`config.mk`:
```
export PLATFORM = asap7
export DESIGN_NAME = div_operand_queue
export DESIGN_NICKNAME = d
export VERILOG_FILES = /design/src/rtl/div_pkg.sv /design/src/rtl/divq_ram.sv /design/src/rtl/div_operand_queue.sv
export SDC_FILE = /design/constraint.sdc
export NUM_CORES = 1
export LEC_CHECK = 0
export BUFFER_PORTS_ARGS = -buffer_cell BUFx2_ASAP7_75t_R
export CAP_MARGIN = 20
export CORE_UTILIZATION = 42
export CORNER = TC
export CTS_CLUSTER_SIZE = 8
export DETAILED_ROUTE_END_ITERATION = 12
export GPL_ROUTABILITY_DRIVEN = 0
export HOLD_SLACK_MARGIN = 5.0
export SYNTH_ARGS = -nofsm -noshare
export SYNTH_HDL_FRONTEND = slang
export SYNTH_SLANG_ARGS = --single-unit
```
`constraint.sdc`:
```
# times in ps, capacitances in fF
create_clock -name clk -period 450 [get_ports clk]
set_clock_uncertainty 5 [all_clocks]
set_input_delay 0 -clock clk [delete_from_list [all_inputs] [get_ports clk]]
set_output_delay 0 -clock clk [all_outputs]
set_load 2 [all_outputs]
```
`src/rtl/div_pkg.sv`:
```
// div_pkg: shared operand widths and the {dividend, divisor} pair type for the divider queue
package div_pkg;
  localparam int DIVIDEND_W = 4;
  localparam int DIVISOR_W = 2;
  typedef struct packed {
    logic [DIVIDEND_W-1:0] dividend;
    logic [DIVISOR_W-1:0] divisor;
  } div_op_t;
endpackage

```
`src/rtl/divq_ram.sv`:
```
// divq_ram: DEPTH-entry operand storage, one synchronous write port and one asynchronous read port
module divq_ram import div_pkg::*; #(
  parameter int DEPTH = 4,
  localparam int AW = $clog2(DEPTH)
) (
  input logic clk,
  input logic we,
  input logic [AW-1:0] waddr,
  input div_op_t wdata,
  input logic [AW-1:0] raddr,
  output div_op_t rdata
);
  div_op_t mem [DEPTH];
  // write the slot chosen by the queue; contents are meaningless until written
  always_ff @(posedge clk) begin
    if (we) mem[waddr] <= wdata;
  end
  assign rdata = mem[raddr];
endmodule

```
`src/rtl/div_operand_queue.sv`:
```
// div_operand_queue: first-word-fall-through queue of divider operand pairs; DIVQ_DBZ_FILTER_EN drops zero-divisor pairs and pulses dbz_err
module div_operand_queue import div_pkg::*; #(
  parameter int DEPTH = 4,
  localparam int AW = $clog2(DEPTH),
  localparam int CW = $clog2(DEPTH) + 1
) (
  input logic clk,
  input logic rst,
  input logic in_valid,
  output logic in_ready,
  input logic [DIVIDEND_W-1:0] in_dividend,
  input logic [DIVISOR_W-1:0] in_divisor,
  output logic out_valid,
  input logic out_ready,
  output logic [DIVIDEND_W-1:0] out_dividend,
  output logic [DIVISOR_W-1:0] out_divisor,
  output logic [CW-1:0] count,
  output logic dbz_err
);
  logic [AW-1:0] rptr, wptr;
  logic push, pop, drop, wr;
  div_op_t head;
  assign in_ready = count < CW'(DEPTH);
  assign out_valid = count != '0;
  assign push = in_valid & in_ready;
  assign pop = out_valid & out_ready;
`ifdef DIVQ_DBZ_FILTER_EN
  assign drop = push & (in_divisor == '0);
  // flag a dropped zero-divisor pair for exactly the following cycle
  always_ff @(posedge clk) begin
    if (rst) dbz_err <= 1'b0;
    else dbz_err <= drop;
  end
`else
  assign drop = 1'b0;
  assign dbz_err = 1'b0;
`endif
  assign wr = push & ~drop;
  // advance pointers on accepted handshakes; count tracks stored entries only
  always_ff @(posedge clk) begin
    if (rst) begin
      rptr <= '0;
      wptr <= '0;
      count <= '0;
    end else begin
      if (wr) wptr <= wptr + 1'b1;
      if (pop) rptr <= rptr + 1'b1;
      count <= count + CW'(wr) - CW'(pop);
    end
  end
  divq_ram #(.DEPTH(DEPTH)) u_ram (
    .clk(clk),
    .we(wr),
    .waddr(wptr),
    .wdata('{dividend: in_dividend, divisor: in_divisor}),
    .raddr(rptr),
    .rdata(head)
  );
  assign out_dividend = out_valid ? head.dividend : '0;
  assign out_divisor = out_valid ? head.divisor : '0;
endmodule

```
# After elaboration in Yosys (flattened, before gate mapping)
# Memories as Yosys holds them, arrays and structs flattened. A register that Yosys moved wholly into a read port is not among the register bits.
# Index checks and enable logic that the tools add are counted.
# word_totals
out_inout_bits,12
in_bits,10
regBits,7
ramBits,24
elab_cells,18
n_memories,1
# op_classes
n_lt_le_gt_ge,1
reduce_logical,1
n_bitwise,2
muxes,6
n_addsub,4
# mem_list
memory,depth,word_bits,rd,rd_ports_with_merged_regs,write_ports,line_no,text
u_ram.mem,4,6,1,1,1,divq_ram.sv:13,div_op_t mem [DEPTH];
# op_table
operator,n
2-to-1 mux 2 bit,3
"adder 2 x 1 -> 2 bit, second input constant",2
2-to-1 mux 4 bit,1
adder 3 x 1 -> 3 bit,1
"< comparator 3 bit, second input constant",1
nonzero test 3 bit,1
subtractor 3 x 1 -> 3 bit,1
bitwise AND 1 bit,2
2-to-1 mux 1 bit,2

# Depth between registers and ports, before layout
# depth
depth_word,4
ltp_mapped,8
ltp_nobuf,7

# Hierarchy
# From an unflattened synthesis, not the netlist that was laid out.
# hier_totals
cells_unflattened,187
hier_area_um2,23.576
# by_module_without_submodules
module,seq_area_each_um2,instances,area_each_um2,cells_each
divq_ram,6.998,1,17.394,137
div_operand_queue,2.041,1,6.182,50

# Least setup slack after synthesis
# No wires, ideal clock.
# synth_path
kind,register to register
from,register count[1]
to,register count[2]
path_buffers,0
period_less_slack_ps,282.5
setup_ps,20.2
stages_incl_launch_ff,8
arrival_time_ps,257.4
slack_ps,167.5
required_ps,424.8
path_cell_list,DFFHQNx1 > NAND3x2 > AND3x2 > NOR3x1 > NOR2x1 > FAx1 > MAJx2 > NOR2x1
# synth_via
word_cells_on_any_way,6
cone_classes,add/sub: 2; order compare: 1; bitwise: 2; reduce/logical: 1
# synth_lines
item,line_no,text
"start, declared",div_operand_queue.sv:17,"output logic [CW-1:0] count,"
"start signal, assigned",div_operand_queue.sv:48,count <= count + CW'(wr) - CW'(pop);
nonzero test 3 bit,div_operand_queue.sv:24,assign out_valid = count != '0;
named net out_valid,div_operand_queue.sv:13,"output logic out_valid,"
bitwise AND 1 bit,div_operand_queue.sv:26,assign pop = out_valid & out_ready;
subtractor 3 x 1 -> 3 bit,div_operand_queue.sv:48,
# The timed path passes the listed nets, and every way through them passes these cells.
# A chain may end at the register's enable or synchronous reset.

# Worst setup path in the final report
# layout_path
from,register count[2]
to,register count[1]
# layout_via
elab_chain_len,4
word_cells_on_any_way,6
cone_classes,add/sub: 2; order compare: 1; bitwise: 2; reduce/logical: 1
# layout_rtl
item,line_no,text
< comparator 3 bit,div_operand_queue.sv:23,assign in_ready = count < CW'(DEPTH);
bitwise AND 1 bit,div_operand_queue.sv:25,assign push = in_valid & in_ready;
adder 3 x 1 -> 3 bit,div_operand_queue.sv:48,
subtractor 3 x 1 -> 3 bit (*),div_operand_queue.sv:48,
# Every way passes the cells marked *; elsewhere a longest branch is shown, timed or not.

==> results.cfg <==
[timing]
rsz0062_at_grt = false
max-slew-margin-rel = 0.3598
worstMarginPinSlew_ps = 204.9
hold_violations = 0
slew_viol_final = 0
period_share = 0.7129
timing.fmax_ghz = 3.117
finalCriticalPeriod_ps = 320.8
setup_viol = 0
tns_ps = 0
hold_ws_ps = 18.98

[yosys]
synth_xor_area_frac = 0.02133
synth_comb_area_leader = simple AND/OR/NAND/NOR gates
synth_area_um2 = 22.56
synth_common_cells = DFFHQNx1 (33), NAND2x1 (25), INVx1 (21), NOR2x1 (16), OA21x2 (14)
synth_warnings = 1
synth_area_per_cell_um2 = 0.1311
ys_seq_elements = 33
synthSimpleGateAreaFrac = 0.2418
synthAdderAreaFrac = 0.01487
yosysTopAreaCellShare = 0.4266
ys.flop_type = DFFHQNx1
synth_seq_area_share = 0.4266
synthesis.nets = 183
ys_types = 25
synth_compound_area_frac = 0.2081
netlist_instances = 172
synth_top_area_cell = DFFHQNx1
ys_top_cells_by_area = DFFHQNx1 (43%), NAND2x1 (9.7%), OA21x2 (6.3%)
synth.most_common_cell = DFFHQNx1
async_flop_share = 0

[setup_path]
rr_endpoint = count[1]
critPathLaunchType = flop
crit_fanout = 10
crit_required_ps = 488
worstRegToRegCells = 7
regToRegSetupSlack_ps = 129
worst_setup_path_end_kind = flop
cp.arrival_ps = 359
reg2reg_from = count[2]
critPathKind = flop to flop

[finish]
fillCellCount = 288
multi_input_area_um2 = 10.96
area_delta_synth_final_pct = 22.17
layout.nets = 234
seq_area_um2 = 9.623
drive_gt1_frac = 0.4529
antenna_cells = 0

[power_and_ir_drop]
combPwrFrac = 0.444
seq_power_share = 0.452
p_clk_frac = 0.104
p_sw_w = 0.0001484
sw_frac_of_total = 0.3420
p_int_w = 0.0002855
p_per_area_nw_per_um2 = 15750
leakage_nw = 22.16
peakVddDrop_mv = 2.447

[clocking]
cts_tree = built
cts_max_level = 2
cts_buffers = 5
cts_resized = 0
cts_buffer_depth = 2
clk_latency_ps = 50
cts.sinks = 33
clkTransAtPathRegs_ps = 29
root_buffer = BUFx2

[flow_run]
cap_violations = 0

[min_path]
hold_path_end = u_ram.mem[1][2]
min_from = in_dividend[0]
whs_path_depth = 6
hold_path_class = input port to flop

[routing]
wl_per_cell_um = 1.425
dr_wl_m4_um = 33
dr.pass1.iters = 3
drc = 0
routedLengthm2_um = 158
vias = 1561
drt.antenna.violating_nets = 0
via_per_inst = 5.676
wl_m3_um = 183
first_iter_violations = 4
finalWirelength_um = 392

[floorplanning]
dieHeight_um = 9.328
start_util = 0.4407
ioPinCount = 22
row_count = 26
chipWidth_um = 9.328
dieArea_um2 = 87.01
core-area_um2 = 51.18

[global_route]
track_usage = 0.06010
grt_pass1_vias = 1520
grt_max_degree = 25
gr-total-overflow = 0
grt_pass1_wl_um = 660

[outcome]
run_status = finished clean

[place]
numPortBuffers = 20
dp.final_hpwl_um = 265.2
==> power by group through the flow <==
stage / Clock, W / Combinational, W / Sequential [W]
2_1_floorplan: 0 / 0.000161 / 0.000189
3_3_place_gp: 0 / 0.000176 / 0.000200
3_5_place_dp: 0 / 0.000178 / 0.000201
4_1_cts: 0.0000459 / 0.000194 / 0.000196
5_1_grt: 0.0000482 / 0.000204 / 0.000199
6_report: 0.0000451 / 0.000193 / 0.000196
==> kinds of logic after synthesis <==
kind of cell | after synthesis
and+or+nand+nor | 57
AOI/OAI and AO/OA | 45
DFF | 33
buffers and inverters | 31
xor gates and xnor gates | 3
adders and majority gates | 2
other | 1
==> state kept, by name, indices dropped and copies added (netlist names), named ones only <==
signal,count
count,3
u_ram.mem,24
wptr,2
rptr,2
==> critical path, cell delays in order, from the launching register on <==
cell and delay [ps]:
DFFHQNx1 91, NAND3x2 47, AND3x2 42, NOR3x1 19, NOR2x1 18, FAx1 51, NOR2x1 17, BUFx2 19
==> metrics by stage <==
stage	worst slack, ps	power, W	area [µm²]	std cells	utilization
final	129.2	0.0004340	27.56	275	0.5385
after global routing	114.0	0.0004512	27.56	275	0.5385
after CTS	131.3	0.0004360	27.48	274	0.5370
after detailed placement	140.8	0.0003784	24.52	234	0.4792
after global placement	151.9	0.0003762	24.52	234	0.4792
after floorplan	167.5	0.0003501	22.56	172	-
==> worst max-delay path by stage <==
stage / slack [ps] / start / cells after the start / to
floorplan: 167 / count[1] / 7 / count[2]
global placement: 152 / count[2] / 7 / count[2]
detailed placement: 141 / count[2] / 7 / count[2]
CTS: 131 / count[2] / 7 / count[1]
global route: 114 / count[2] / 7 / count[1]
finish: 129 / count[2] / 7 / count[1]
==> cell usage in the layout (no fill, tap or decap), drive strengths merged, types with 2 or more instances in the layout <==
master,netlist,layout
AND3,2,2
BUF,10,61
OA21,14,14
AO21,12,12
NAND2,26,26
INV,21,21
OAI21,7,7
NOR2,16,16
DFFHQN,33,33
AND4,4,4
XNOR2,3,3
OA211,12,12
AND2,5,5
==> per-layer routing <==
metal / vias up / part of all wire / track usage
M1: 654 / - / -
M2: 830 / 0.40 / 0.1246
M3: 62 / 0.47 / 0.1165
M4: 15 / 0.084 / 0.02954
M5: 0 / 0.041 / 0.02349
M6: 0 / 0 / 0
M7: - / 0 / 0
==> what timing repair did <==
| action | 4_1_cts | 5_1_grt |
|---|---|---|
| setup buffers | 0 | 0 |
| hold endpoints to repair | 33 | 1 |
| hold buffers | 33 | 1 |
==> cell type report <==
type,count,area share
clock buffer,7,0.02011
inverter,21,0.03333
multi-input combinational,107,0.3979
sequential,33,0.3492
tap,52,0.05503
tie,1,0.001587
timing repair buffer,54,0.1429
No activity file was read; power rests on OpenSTA's default activity.
